`config.mk`:
```
export PLATFORM = asap7
export DESIGN_NAME = pes_ripco_sched
export DESIGN_NICKNAME = d
export VERILOG_FILES = /design/src/rtl/pes_ripco_sched.sv
export SDC_FILE = /design/constraint.sdc
export NUM_CORES = 1
export LEC_CHECK = 0
export BUFFER_PORTS_ARGS = -buffer_cell BUFx4_ASAP7_75t_R
export CORE_AREA = 1.2 1.2 8.7 8.9
export CORNER = TC
export CTS_CLUSTER_SIZE = 30
export DETAILED_ROUTE_END_ITERATION = 12
export DIE_AREA = 0 0 9.9 10.1
export GPL_TIMING_DRIVEN = 0
export PLACE_DENSITY = 0.82
export SLEW_MARGIN = 20
export SYNTH_ARGS = -nofsm -noshare
export SYNTH_HDL_FRONTEND = slang
export SYNTH_SLANG_ARGS = --single-unit
```
`constraint.sdc`:
```
# times in ps, capacitances in fF
create_clock -name wb_clk_i -period 375 [get_ports wb_clk_i]
set_clock_uncertainty 20 [all_clocks]
set_input_delay 37.5 -clock wb_clk_i [delete_from_list [all_inputs] [get_ports wb_clk_i]]
set_output_delay 37.5 -clock wb_clk_i [all_outputs]
set_load 0.5 [all_outputs]
```
`src/rtl/pes_ripco_sched.sv`:
```
// Two-requester round-robin scheduler for prescaled counting windows.
// Ports: wb_clk_i/wb_rst_i, req_i, tc0_i/tc1_i, psc_i, abort_i -> gnt_o, busy_o, tick_o, done_o, cnt_o.
module pes_ripco_sched #(
  parameter int WIDTH = 8,
  parameter int PSC_W = 4
) (
  input  logic             wb_clk_i,
  input  logic             wb_rst_i,
  input  logic [1:0]       req_i,
  input  logic [WIDTH-1:0] tc0_i,
  input  logic [WIDTH-1:0] tc1_i,
  input  logic [PSC_W-1:0] psc_i,
  input  logic             abort_i,
  output logic [1:0]       gnt_o,
  output logic             busy_o,
  output logic             tick_o,
  output logic [1:0]       done_o,
  output logic [WIDTH-1:0] cnt_o
);

  typedef enum logic [1:0] {
    IDLE,
    LOAD,
    RUN,
    DONE
  } state_t;

  state_t           state;
  state_t           nxt;
  logic             rst_n;
  logic [WIDTH-1:0] tc_q;
  logic [WIDTH-1:0] cnt_q;
  logic [PSC_W-1:0] p_q;
  logic [PSC_W-1:0] pre_q;
  logic [1:0]       gnt_q;
  logic             last_q;
  logic             win;
  logic             gidx;
  logic             kill;
  logic             tick;
  logic             fin;

  // Assert asynchronously, release on the first edge after wb_rst_i rises,
  // so the FSM can accept a request on the second edge.
  always_ff @(posedge wb_clk_i or negedge wb_rst_i) begin
    if (!wb_rst_i) rst_n <= 1'b0;
    else           rst_n <= 1'b1;
  end

  always_comb begin
    win = 1'b0;
    unique case (1'b1)
      (req_i == 2'b10): win = 1'b1;
      (req_i == 2'b11): win = ~last_q;
      default:          win = 1'b0;
    endcase
  end

  assign gidx = gnt_q[1];
  assign kill = abort_i | ~req_i[gidx];
  assign tick = (state == RUN) && (pre_q == p_q);
  assign fin  = tick && ((cnt_q + WIDTH'(1)) == tc_q);

  always_ff @(posedge wb_clk_i or negedge rst_n) begin
    if (!rst_n) state <= IDLE;
    else        state <= nxt;
  end

  always_comb begin
    nxt = state;
    unique case (state)
      IDLE: if (|req_i) nxt = LOAD;
      LOAD: begin
        if (kill)              nxt = IDLE;
        else if (tc_q == '0)   nxt = DONE;
        else                   nxt = RUN;
      end
      RUN: begin
        if (kill)     nxt = IDLE;
        else if (fin) nxt = DONE;
      end
      DONE:    nxt = IDLE;
      default: nxt = IDLE;
    endcase
  end

  always_comb begin
    busy_o = (state == LOAD) || (state == RUN);
    tick_o = tick;
    done_o = (state == DONE) ? gnt_q : 2'b00;
  end

  // Abort/withdraw takes priority over a completing tick, which
  // leaves cnt_q frozen at its pre-edge value.
  always_ff @(posedge wb_clk_i or negedge rst_n) begin
    if (!rst_n) begin
      tc_q   <= '0;
      p_q    <= '0;
      pre_q  <= '0;
      cnt_q  <= '0;
      gnt_q  <= 2'b00;
      last_q <= 1'b1;
    end else begin
      unique case (state)
        IDLE: begin
          if (|req_i) begin
            tc_q  <= win ? tc1_i : tc0_i;
            p_q   <= psc_i;
            gnt_q <= win ? 2'b10 : 2'b01;
            cnt_q <= '0;
            pre_q <= '0;
          end
        end
        LOAD: begin
          if (kill) begin
            gnt_q  <= 2'b00;
            last_q <= gidx;
          end
        end
        RUN: begin
          if (kill) begin
            gnt_q  <= 2'b00;
            last_q <= gidx;
          end else if (tick) begin
            pre_q <= '0;
            cnt_q <= cnt_q + WIDTH'(1);
          end else begin
            pre_q <= pre_q + PSC_W'(1);
          end
        end
        DONE: begin
          gnt_q  <= 2'b00;
          last_q <= gidx;
        end
        default: ;
      endcase
    end
  end

  assign gnt_o = gnt_q;
  assign cnt_o = cnt_q;

endmodule

```
`asap7_excerpts/config.mk`:
```
# Excerpt of asap7/config.mk
# The design's config.mk overrides what is set with ?=.
export DONT_USE_CELLS          = *x1p*_ASAP7* *xp*_ASAP7*
export DONT_USE_CELLS          += SDF* ICG*
export IO_PLACER_H             ?= M4
export IO_PLACER_V             ?= M5
export PLACE_DENSITY ?= 0.60
export MIN_ROUTING_LAYER       ?= M2
export MIN_CLK_ROUTING_LAYER   ?= M4
export MAX_ROUTING_LAYER       ?= M7
```
`asap7_excerpts/tech.lef`:
```
# Excerpt of asap7/lef/asap7_tech_1x_201209.lef
LAYER M2
  TYPE ROUTING ;
  DIRECTION HORIZONTAL ;
  WIDTH 0.018 ;
  PITCH 0.045 0.036 ;
END M2
LAYER M3
  TYPE ROUTING ;
  DIRECTION VERTICAL ;
  PITCH 0.036 ;
  WIDTH 0.018 ;
END M3
LAYER M4
  TYPE ROUTING ;
  DIRECTION HORIZONTAL ;
  PITCH 0.048 ;
  WIDTH 0.024 ;
END M4
LAYER M5
  TYPE ROUTING ;
  DIRECTION VERTICAL ;
  PITCH 0.048 ;
  WIDTH 0.024 ;
END M5
LAYER M6
  TYPE ROUTING ;
  DIRECTION HORIZONTAL ;
  PITCH 0.064 ;
  WIDTH 0.032 ;
END M6
LAYER M7
  TYPE ROUTING ;
  DIRECTION VERTICAL ;
  PITCH 0.064 ;
  WIDTH 0.032 ;
  TYPE ROUTING ;
  DIRECTION VERTICAL ;
END M7
# Excerpt of asap7/lef/asap7sc7p5t_28_R_1x_220121a.lef
SITE asap7sc7p5t
  CLASS CORE ;
  SIZE 0.054 BY 0.270 ;
END asap7sc7p5t
```
`asap7_excerpts/setRC.tcl`:
```
# Excerpt of asap7/setRC.tcl
# kohm/um and fF/um, for estimates until the routed wires are extracted.
set_layer_rc -layer M2 -resistance 4.62311E-02 -capacitance 1.84542E-01
set_layer_rc -layer M3 -resistance 3.63251E-02 -capacitance 1.53955E-01
set_layer_rc -layer M4 -resistance 2.03083E-02 -capacitance 1.89434E-01
set_layer_rc -layer M5 -resistance 1.93005E-02 -capacitance 1.71593E-01
set_layer_rc -layer M6 -resistance 1.18619E-02 -capacitance 1.76146E-01
set_layer_rc -layer M7 -resistance 1.25311E-02 -capacitance 1.47030E-01
set_wire_rc -signal -resistance 3.23151E-02 -capacitance 1.73323E-01
set_wire_rc -clock -resistance 5.13971E-02 -capacitance 1.44549E-01
```
`asap7_excerpts/cells.lib`:
```
/* An excerpt, not the whole library; the values are those that the flow read. It holds, for a
   selection of cell families, the type with the most total area after synthesis of the first run.
   Some cells of the worst setup path after layout of the first run are included. Delay tables are
   given for some arcs of that path. Where several tables fit an arc's edges, the slowest sets its
   delay; tables that set no delay on this path are left out. The other tables are samples, cut to
   their first index points. All files have the units and conditions of the first. Other cells,
   attributes and tables are omitted. */
/* asap7/lib/NLDM/asap7sc7p5t_AO_RVT_TT_nldm_211120.lib.gz */
library (asap7sc7p5t_AO_RVT_TT_nldm_211120) {
  delay_model : table_lookup;
  capacitive_load_unit (1,ff);
  leakage_power_unit : "1pW";
  time_unit : "1ps";
  voltage_unit : "1V";
  input_threshold_pct_fall : 50;
  input_threshold_pct_rise : 50;
  nom_temperature : 25;
  nom_voltage : 0.7;
  output_threshold_pct_fall : 50;
  output_threshold_pct_rise : 50;
  slew_lower_threshold_pct_fall : 10;
  slew_lower_threshold_pct_rise : 10;
  slew_upper_threshold_pct_fall : 90;
  slew_upper_threshold_pct_rise : 90;
  operating_conditions (PVT_0P7V_25C) {
    process : 1;
    temperature : 25;
    voltage : 0.7;
  }
  lu_table_template (delay_template_7x7_x1) {
    variable_1 : input_net_transition;
    variable_2 : total_output_net_capacitance;
  }
  cell (AOI22x1_ASAP7_75t_R) {
    area : 0.1458;
    pin (Y) {
      direction : output;
      function : "(!A1 * !B1) + (!A1 * !B2) + (!A2 * !B1) + (!A2 * !B2)";
      max_capacitance : 46.08;
      timing () {
        related_pin : "B1";
        timing_sense : negative_unate;
        timing_type : combinational;
        when : "(!A1 * A2 * B2)";
        cell_rise (delay_template_7x7_x1) {
          index_1 ("5, 10, 20, 40, 80, 160, 320");
          index_2 ("0.72, 1.44, 2.88, 5.76, 11.52, 23.04, 46.08");
          values ( \
            "12.5369, 15.367, 20.9742, 32.1341, 54.4161, 98.921, 187.872", \
            "13.9653, 16.807, 22.4304, 33.6163, 55.8895, 100.389, 189.344", \
            "16.6124, 19.5234, 25.144, 36.3666, 58.6701, 103.122, 192.072", \
            "20.7776, 24.1448, 30.409, 41.6455, 64.0026, 108.611, 197.509", \
            "26.5023, 30.847, 38.2892, 51.5829, 74.8938, 119.463, 208.368", \
            "34.5226, 40.1649, 49.9238, 66.4103, 93.8982, 141.114, 230.361", \
            "46.2066, 53.2686, 66.1141, 87.4171, 121.917, 178.42, 273.676" \
          );
        }
      }
    }
    pin (A1) {
      direction : input;
      capacitance : 1.07125;
      rise_capacitance : 1.07125;
      fall_capacitance : 1.05369;
    }
    pin (A2) {
      direction : input;
      capacitance : 1.20547;
      rise_capacitance : 1.20541;
      fall_capacitance : 1.20547;
    }
    pin (B1) {
      direction : input;
      capacitance : 0.977455;
      rise_capacitance : 0.977455;
      fall_capacitance : 0.976512;
    }
    pin (B2) {
      direction : input;
      capacitance : 1.12135;
      rise_capacitance : 1.10734;
      fall_capacitance : 1.12135;
    }
  }
}
/* asap7/lib/NLDM/asap7sc7p5t_INVBUF_RVT_TT_nldm_220122.lib.gz */
library (asap7sc7p5t_INVBUF_RVT_TT_nldm_211120) {
  cell (INVx1_ASAP7_75t_R) {
    area : 0.04374;
    leakage_power () {
      value : 51.1588;
    }
    pin (Y) {
      direction : output;
      function : "!A";
      max_capacitance : 46.08;
    }
    pin (A) {
      direction : input;
      capacitance : 0.619928;
      rise_capacitance : 0.619928;
      fall_capacitance : 0.619647;
    }
  }
}
/* asap7/lib/NLDM/asap7sc7p5t_SEQ_RVT_TT_nldm_220123.lib */
library (asap7sc7p5t_SEQ_RVT_TT_nldm_220123) {
  lu_table_template (delay_template_7x7) {
    variable_1 : input_net_transition;
    variable_2 : total_output_net_capacitance;
  }
  power_lut_template (passive_power_template_7x1) {
    variable_1 : input_transition_time;
  }
  cell (DFFASRHQNx1_ASAP7_75t_R) {
    area : 0.37908;
    leakage_power () {
      value : 288.555;
    }
    pin (QN) {
      direction : output;
      function : "IQN";
      max_capacitance : 46.08;
      timing () {
        related_pin : "CLK";
        timing_sense : non_unate;
        timing_type : rising_edge;
        cell_fall (delay_template_7x7) {
          index_1 ("5, 10, 20, 40, 80, 160, 320");
          index_2 ("0.72, 1.44, 2.88, 5.76, 11.52, 23.04, 46.08");
          values ( \
            "52.3163, 58.133, 67.2161, 80.6453, 102.26, 141.037, 216.121", \
            "54.0278, 59.8579, 68.9454, 82.3745, 103.994, 142.767, 217.848", \
            "57.3852, 63.2169, 72.3062, 85.7377, 107.359, 146.133, 221.215", \
            "63.0432, 68.8819, 77.9739, 91.4094, 113.046, 151.79, 226.828", \
            "71.2421, 77.1001, 86.1947, 99.6339, 121.274, 160.028, 235.072", \
            "82.509, 88.3227, 97.4044, 110.844, 132.466, 171.227, 246.26", \
            "97.6352, 103.419, 112.47, 125.896, 147.549, 186.348, 261.403" \
          );
        }
      }
    }
    pin (CLK) {
      direction : input;
      capacitance : 0.462899;
      rise_capacitance : 0.462899;
      fall_capacitance : 0.461096;
      internal_power () {
        when : "(!D * !RESETN * !SETN * !QN)";
        rise_power (passive_power_template_7x1) {
          index_1 ("5, 10");
          values ( \
            "0.267014, 0.264108" \
          );
        }
      }
    }
    pin (D) {
      direction : input;
      capacitance : 0.561679;
      rise_capacitance : 0.561679;
      fall_capacitance : 0.558755;
    }
    pin (RESETN) {
      direction : input;
      capacitance : 0.73979;
      rise_capacitance : 0.73979;
      fall_capacitance : 0.737324;
    }
    pin (SETN) {
      direction : input;
      capacitance : 1.07945;
      rise_capacitance : 1.07724;
      fall_capacitance : 1.07945;
    }
    ff (IQN,IQNN) {
      clear : "!SETN";
      clocked_on : "CLK";
      next_state : "!D";
      preset : "!RESETN";
    }
  }
}
/* asap7/lib/NLDM/asap7sc7p5t_SIMPLE_RVT_TT_nldm_211120.lib.gz */
library (asap7sc7p5t_SIMPLE_RVT_TT_nldm_211120) {
  lu_table_template (delay_template_7x7_x1) {
    variable_1 : input_net_transition;
    variable_2 : total_output_net_capacitance;
  }
  cell (NAND2x1_ASAP7_75t_R) {
    area : 0.08748;
    leakage_power () {
      value : 91.2355;
    }
    pin (Y) {
      direction : output;
      function : "(!A) + (!B)";
      max_capacitance : 46.08;
    }
    pin (A) {
      direction : input;
      capacitance : 0.990183;
      rise_capacitance : 0.990183;
      fall_capacitance : 0.953971;
    }
    pin (B) {
      direction : input;
      capacitance : 0.990331;
      rise_capacitance : 0.988843;
      fall_capacitance : 0.990331;
    }
  }
  cell (OR5x1_ASAP7_75t_R) {
    area : 0.11664;
    pin (Y) {
      direction : output;
      function : "(A) + (B) + (C) + (D) + (E)";
      max_capacitance : 46.08;
      timing () {
        related_pin : "C";
        timing_sense : positive_unate;
        timing_type : combinational;
        cell_fall (delay_template_7x7_x1) {
          index_1 ("5, 10, 20, 40, 80, 160, 320");
          index_2 ("0.72, 1.44, 2.88, 5.76, 11.52, 23.04, 46.08");
          values ( \
            "43.0348, 47.5751, 54.8242, 66.6973, 87.219, 125.387, 200.241", \
            "44.1317, 48.6544, 55.9246, 67.7961, 88.3239, 126.508, 201.35", \
            "46.1618, 50.6988, 57.9767, 69.8347, 90.3825, 128.526, 203.373", \
            "50.0224, 54.5835, 61.8386, 73.7033, 94.2386, 132.428, 207.255", \
            "56.4011, 61.1034, 68.5777, 80.5696, 101.269, 139.418, 214.275", \
            "65.8652, 70.776, 78.4537, 90.8087, 111.851, 150.493, 225.353", \
            "80.3674, 85.7189, 93.9004, 106.673, 128.13, 166.921, 242.318" \
          );
        }
      }
    }
    pin (A) {
      direction : input;
      capacitance : 0.516661;
      rise_capacitance : 0.516661;
      fall_capacitance : 0.515297;
    }
    pin (B) {
      direction : input;
      capacitance : 0.469667;
      rise_capacitance : 0.458156;
      fall_capacitance : 0.469667;
    }
    pin (C) {
      direction : input;
      capacitance : 0.468006;
      rise_capacitance : 0.456165;
      fall_capacitance : 0.468006;
    }
    pin (D) {
      direction : input;
      capacitance : 0.468636;
      rise_capacitance : 0.457041;
      fall_capacitance : 0.468636;
    }
    pin (E) {
      direction : input;
      capacitance : 0.505944;
      rise_capacitance : 0.493509;
      fall_capacitance : 0.505944;
    }
  }
  cell (XNOR2x2_ASAP7_75t_R) {
    area : 0.16038;
    leakage_power () {
      value : 236.537;
    }
    pin (Y) {
      direction : output;
      function : "(A * B) + (!A * !B)";
      max_capacitance : 92.16;
    }
    pin (A) {
      direction : input;
      capacitance : 0.972655;
      rise_capacitance : 0.968393;
      fall_capacitance : 0.972655;
    }
    pin (B) {
      direction : input;
      capacitance : 0.940348;
      rise_capacitance : 0.940348;
      fall_capacitance : 0.83577;
    }
  }
}
```
Cells and area after synthesis of the first run, for the excerpt's cell types
{ "synth_cell_usage": {"columns": ["lib_cell", "n", "area_um2"], "rows": [
  ["DFFASRHQNx1", 30, 11.372],
  ["NAND2x1", 18, 1.575],
  ["INVx1", 33, 1.443],
  ["XNOR2x2", 9, 1.443],
  ["AOI22x1", 2, 0.292],
  ["OR5x1", 2, 0.233],
  ["other types (25)", 107, 11.168],
  ["total", 201, 27.527]
]} }

Worst setup path after layout of the first run, arc by arc
Loads are pin plus wire capacitance. Wire resistance can move a delay away from a plain table lookup.
{ "layout_path_start": {"path_type": "reg2reg", "launch_clk_at_ps": 49.4} }
{ "layout_arcs": {"columns": ["lib_cell", "arc", "edges", "input_wire_delay_ps", "input_slew_ps", "output_load_fF", "cell_delay_ps", "t_out_ps"], "rows": [
  ["DFFASRHQNx1", "CLK->QN", "rise->fall", 0.0, 27.6, 3.00, 74.9, 124.3],
  ["OR5x1", "D->Y", "fall->fall", 0.2, 39.3, 0.79, 51.7, 176.2],
  ["BUFx3", "A->Y", "fall->fall", 0.1, 16.4, 5.71, 26.1, 202.4],
  ["OR3x2", "C->Y", "fall->fall", 1.0, 18.5, 4.68, 46.0, 249.4],
  ["AND2x2", "A->Y", "fall->fall", 0.3, 27.3, 0.66, 26.1, 275.9],
  ["OR5x1", "C->Y", "fall->fall", 0.1, 7.8, 0.84, 44.3, 320.3],
  ["OR4x1", "D->Y", "fall->fall", 0.1, 16.8, 1.17, 41.4, 361.8],
  ["AOI22x1", "B1->Y", "fall->rise", 0.2, 17.3, 0.68, 15.7, 377.7]
]} }
{ "layout_path_end": {"t_arrival_ps": 377.8, "t_required_ps": 386.2, "path_slack_ps": 8.5} }

==> results of run 1 <==
## Yosys cell counts, types with 7 or more instances
cell / instances
OA211x2: 8
NAND2x1: 18
AO21x1: 12
BUFx2: 7
AND2x2: 10
AOI21x1: 8
INVx1: 33
XNOR2x2: 9
NOR2x1: 9
XOR2x2: 8
DFFASRHQNx1: 30
AND3x1: 8
## power breakdown
| group | total, mW | switching, mW | internal (mW) |
|---|---|---|---|
| registers | 0.155 | 0.0337 | 0.121 |
| clock network | 0.0675 | 0.0317 | 0.0358 |
| logic | 0.208 | 0.0937 | 0.114 |
| total | 0.430 | 0.159 | 0.271 |
## metal layers
metal / GRT usage / vias to the layer above / part of all wire
M1: - / 809 / -
M6: 0 / 0 / 0
M3: 0.122 / 119 / 0.47
M5: 0.0209 / 0 / 0.033
M4: 0.0339 / 23 / 0.12
M2: 0.142 / 1057 / 0.38
M7: 0 / - / 0
## flip-flops by register name, indices dropped and copies added (netlist names)
name,cells
cnt_o,8
p_q,4
state,2
last_q,1
tc_q,8
gnt_o,2
pre_q,4
rst_n,1
## final cells by class
class	count	area share
tap	54	0.0437
timing repair buffer	49	0.135
inverter	33	0.0400
buffer	9	0.0206
sequential	30	0.316
tie	31	0.0376
clock buffer	7	0.0214
multi-input combinational	128	0.386
## cells by family after synthesis
kind of cell / share of synthesized area
and+or+nand+nor: 0.216
AOI/OAI and AO/OA: 0.186
buffers and inverters: 0.0794
DFF: 0.413
xor gates and xnor gates: 0.0990
adders and majority gates: 0.00477
other: 0.00159
## final timing paths
check | from | endpoint | slack, ps | depth (start not counted)
worst min-delay path | wb_rst_i | rst_n$_DFF_PN0_ | 5 | 4
max in group asynchronous | rst_n$_DFF_PN0_ | cnt_o[6]$_DFFE_PN0P_ | 203 | 3
worst max register to register | cnt_o[3]$_DFFE_PN0P_ | state[0]$_DFFE_PN0P_ | 8 | 7
worst min register to register | rst_n$_DFF_PN0_ | pre_q[2]$_DFFE_PN0P_ | 36 | 1
worst max-delay path | cnt_o[3]$_DFFE_PN0P_ | state[0]$_DFFE_PN0P_ | 8 | 7
min in group wb_clk_i | psc_i[3] | p_q[3]$_DFFE_PN0P_ | 8 | 3
## worst max-delay path: cells and delay by family (launching register included)
family	cells	cell delay (ps)
AO/OA/AOI/OAI	1	16
AND/OR/NAND/NOR	5	210
buffers and inverters	1	26
flip-flops	1	75
## timing repair
item                                    4_1_cts  5_1_grt
hold buffers                                  7        0
pin swaps                                     0        0
endpoints found under the setup margin        1        1
cloned                                        0        0
setup buffers                                 1        1
hold endpoints to repair                      5        0
## cells in the final DEF (no fill, tap or decap)
cell / synthesis / routed
AND2x2: 10 / 10
AND3x1: 8 / 8
AND4x1: 4 / 4
AO21x1: 12 / 12
AO221x1: 1 / 1
AO22x1: 3 / 3
AO32x1: 5 / 5
AOI21x1: 8 / 8
AOI22x1: 2 / 2
BUFx10: 0 / 2
BUFx2: 7 / 19
BUFx3: 1 / 3
BUFx4: 0 / 38
BUFx6f: 1 / 3
DFFASRHQNx1: 30 / 30
INVx1: 33 / 33
MAJx2: 1 / 1
NAND2x1: 18 / 18
NOR2x1: 9 / 9
NOR3x1: 1 / 1
OA211x2: 8 / 8
OA21x2: 3 / 3
OA31x2: 1 / 1
OAI21x1: 1 / 1
OAI22x1: 1 / 1
OR2x2: 3 / 3
OR3x1: 5 / 5
OR3x2: 1 / 1
OR4x1: 4 / 4
OR5x1: 2 / 2
TIEHIx1: 1 / 31
XNOR2x2: 9 / 9
XOR2x2: 8 / 8
## per-stage QoR
step	setup WS [ps]	area [um^2]
after global routing	1.10	36.0
after floorplan	14.0	28.8
final	8.47	36.0
after detailed placement	-0.276	34.3
after CTS	0.404	35.7
after global placement	-0.785	34.3
==> metrics, run 1 <==
Synth cell types=31; DP Wirelength=391 um; Vias=2008; setup_tns=0 ps; kind of critical path=flop to flop; Placer Congestion=0.534; clk buf depth=2; Pre-antenna DRT Iters=4; Worst EP required=386 ps; die width=9.90 um; root buf cell=BUFx2; Hold Violations, Final=0; share of layout cells above drive strength 1=0.380; post-synthesis instance total=201; worst-margin pin slew=94.7 ps; DIE AREA=100 um^2; P&R area growth vs syn=30.9%; Min Hold Slack=4.62 ps; min Tclk post-route=367 ps; fin crit share=0.977; #FFs+latches synth=30; clk slew on worst S/H paths=~28 ps; Max VDD drop=0.00290 V; Async SR Flop Fraction=1.00; diode count=0; register area=11.4 um^2; final wirelength=around 490 um; P_leak=27.2 nW; area of the multi-input gates=13.9 um^2; ordered cell list for the critical path=OR5x1 > BUFx3 > OR3x2 > AND2x2 > OR5x1 > OR4x1 > AOI22x1; PwrDens=roughly 12000 mW/mm^2; Final Non-Filler Cells=around 340; routed wire length per instance=1.44 um; Yosys top cell area share=0.413; Critical Path End Type=flop; CTS Buf Count=5; M3 WL=approximately 230 um; total power=0.430 mW; Synth area leaders=DFFASRHQNx1, NAND2x1, INVx1, XNOR2x2, XOR2x2; I/O Pins=39; slowest CP cell=DFFASRHQNx1; initial core utilization=0.507; # DRC=0; sequential area share after synthesis=0.413; Fmax=2730 MHz; ANT nets after route=0; nets=312; GRT Overall Usage=0.0647; vias in the first global route=1944; fin util=0.663; htree depth=2; Final setup viols=0; Worst-Skew Late Latency=50 ps; max-cap check violation count=0; Synth warnings=1; post-synthesis instance area=27.5 um^2; M2 wire length=186 um; filler instances=302; total gr overflow=0; Iteration-0 DRC Markers=39; TritonCTS clock tree=done; Crit Path Max Fanout=6; CP startpoint kind=flop; Mean Syn Cell Area=0.137 um^2; WP data arrival=378 ps; cell count after placement=323; cts repair resizes=0; status=finished clean; ys flop type=DFFASRHQNx1; RSZ-0062 raised after global routing=false; largest area contributor in the netlist=DFFASRHQNx1; Slew Viols, Final=0; total core area=54.3 um^2; first-pass GRT wire length=846 um; Slew HR=0.704; Die H=between 10 and 15 um; M4 routed WL=59 um; max incr delay on CP=roughly 75 ps; most frequent CP cell=OR5x1; largest net degree at the start of global routing=30; worst hold path class=primary input to asynchronous set/reset pin; vias per cell=5.89; Rows=27; Sink Count=30; IO buf count=38
Power figures use the tool's default switching activity.
==> inputs of run 2 (changes only) <==
--- a/config.mk
+++ b/config.mk
@@ -6,13 +6,13 @@
 export NUM_CORES = 1
 export LEC_CHECK = 0
 export BUFFER_PORTS_ARGS = -buffer_cell BUFx4_ASAP7_75t_R
-export CORE_AREA = 1.2 1.2 8.7 8.9
+export CORE_AREA = 1.2 1.2 9.8 7.9
 export CORNER = TC
 export CTS_CLUSTER_SIZE = 30
 export DETAILED_ROUTE_END_ITERATION = 12
-export DIE_AREA = 0 0 9.9 10.1
+export DIE_AREA = 0 0 11 9.1
 export GPL_TIMING_DRIVEN = 0
-export PLACE_DENSITY = 0.82
+export PLACE_DENSITY = 0.83
 export SLEW_MARGIN = 20
 export SYNTH_ARGS = -nofsm -noshare
 export SYNTH_HDL_FRONTEND = slang
==> metrics, run 2 (synthesized netlist as in run 1, its figures left out) <==
cts repair resizes=0 (unchanged); total gr overflow=0 (unchanged); nets=313 (+0.32%); leading cell types in the layout, fill and taps excluded=BUFx4, INVx1, TIEHIx1, DFFASRHQNx1, BUFx2; Final setup viols=0 (unchanged); M3 WL=233 um (+1.3%); Placer Congestion=0.539 (+0.97%); P&R area growth vs syn=29.9%; diode count=0 (unchanged); fin util=0.647 (-0.0166); clk buf depth=2 (unchanged); CP startpoint kind=flop; status=finished clean; M2 wire length=216 um (+16%); DP Wirelength=402 um (+2.7%); worst-margin pin slew=94.2 ps (-0.525 ps); DIE AREA=100 um^2 (+0.11%); pre-CTS WS=-0.158 ps (+0.119 ps); Top Metal Used=M5; routed wire length per instance=1.53 um (+5.7%); Critical Path End Type=flop; Fmax=2740 MHz (+0.44%); Pre-antenna DRT Iters=3 (-1); Worst-Skew Late Latency=51 ps (about the same); Sink Count=30 (unchanged); Iteration-0 DRC Markers=30 (-23%); Hold Violations, Final=0 (unchanged); Rows=24 (-11%); final wirelength=514 um (+4.5%); PwrDens=11700 mW/mm^2 (-2.4%); fin crit share=0.973 (-0.00424); P_leak=27.0 nW (-0.71%); GRT Overall Usage=0.0664 (+0.00172); initial core utilization=0.498 (-0.00882); worst hold path class=primary input to asynchronous set/reset pin; vias per cell=5.99 (+1.7%); root buf cell=BUFx2; vias in the first global route=1931 (-0.67%); Die H=9.10 um (-9.9%); setup_tns=0 ps (unchanged); CTS Buf Count=5 (unchanged); Crit Path Max Fanout=8 (+2); Slew Viols, Final=0 (unchanged); kind of critical path=flop to flop; htree depth=2 (unchanged); Vias=2019 (+0.55%); M4 routed WL=51 um (-14%); max-cap check violation count=0 (unchanged); Max VDD drop=0.00346 V (+19%); Min Hold Slack=1.73 ps (-2.89 ps); clk slew on worst S/H paths=31 ps (+3 ps); commonest non-fill, non-tap cell in the layout=BUFx4; R2R cell count=8 (+1); Slew HR=0.706 (+0.00164); RSZ-0062 raised after global routing=false; total core area=55.3 um^2 (+1.8%); min Tclk post-route=365 ps (-1.59 ps); WP data arrival=379 ps (+2 ps); # DRC=0 (unchanged); first-pass GRT wire length=858 um (+1.4%); die width=11 um (+11%); IO buf count=38 (unchanged); ANT nets after route=0 (unchanged); I/O Pins=39 (unchanged); Worst EP required=389 ps (+3 ps); slack of the critical path=10.1 ps (+1.59 ps); largest net degree at the start of global routing=30 (unchanged); share of layout cells above drive strength 1=0.384 (+0.00429); TritonCTS clock tree=done
-- run 2: cell count changes in the layout (fill, tap and decap cells not counted), sizes merged --
cell | previous run | this run
BUF | 65 | 66
INV | 33 | 34
-- run 2: metrics by stage --
stage          power (mW)  instances  instance area [um^2]
2_1_floorplan       0.326        231                  28.8
3_3_place_gp        0.361        317                  34.1
3_5_place_dp        0.365        317                  34.1
4_1_cts             0.416        332                  35.2
5_1_grt             0.433        337                  35.8
6_report            0.417        337                  35.8
-- run 2: worst max-delay path, cell delays in order, from the launching register on --
cell         delay (ps)
DFFASRHQNx1          65
BUFx6f               25
OR5x1                38
BUFx3                26
OR3x2                46
AND2x2               26
OR5x1                43
OR4x1                42
AOI22x1              16
-- run 2: area by class of cell --
cell class,count,area (um^2)
fill,308,19.5
multi-input combinational,128,13.9
sequential,30,11.4
timing repair buffer,50,4.94
inverter,33,1.44
tap,48,1.40
tie,31,1.36
buffer,9,0.744
clock buffer,7,0.510
clock inverter,1,0.0729
-- run 2: metal layers --
layer | up-vias | GRT usage
M1 | 812 | -
M2 | 1089 | 0.144
M3 | 102 | 0.127
M4 | 16 | 0.0356
M5 | 0 | 0.0162
M6 | 0 | 0
M7 | - | 0
-- run 2: where the power goes --
group	leakage [nW]	switching, mW	internal [mW]
registers	4.88	0.0340	0.121
logic	21.5	0.0948	0.114
clock network	0.554	0.0328	0.0198
total	27.0	0.162	0.255
-- run 2: what timing repair did --
item,CTS,global route
endpoints found under the setup margin,0,1
hold endpoints to repair,5,0
setup buffers,0,3
hold buffers,7,0
-- run 2: final timing paths --
| path | from | end | slack [ps] |
|---|---|---|---|
| hold / removal | wb_rst_i | rst_n$_DFF_PN0_ | 2 |
| hold reg to reg | rst_n$_DFF_PN0_ | pre_q[0]$_DFFE_PN0P_ | 32 |
| setup reg to reg | cnt_o[0]$_DFFE_PN0P_ | state[0]$_DFFE_PN0P_ | 10 |
| min in group wb_clk_i | psc_i[2] | p_q[2]$_DFFE_PN0P_ | 7 |
| max in group asynchronous | rst_n$_DFF_PN0_ | last_q$_DFFE_PN1P_ | 231 |
| setup / recovery | cnt_o[0]$_DFFE_PN0P_ | state[0]$_DFFE_PN0P_ | 10 |
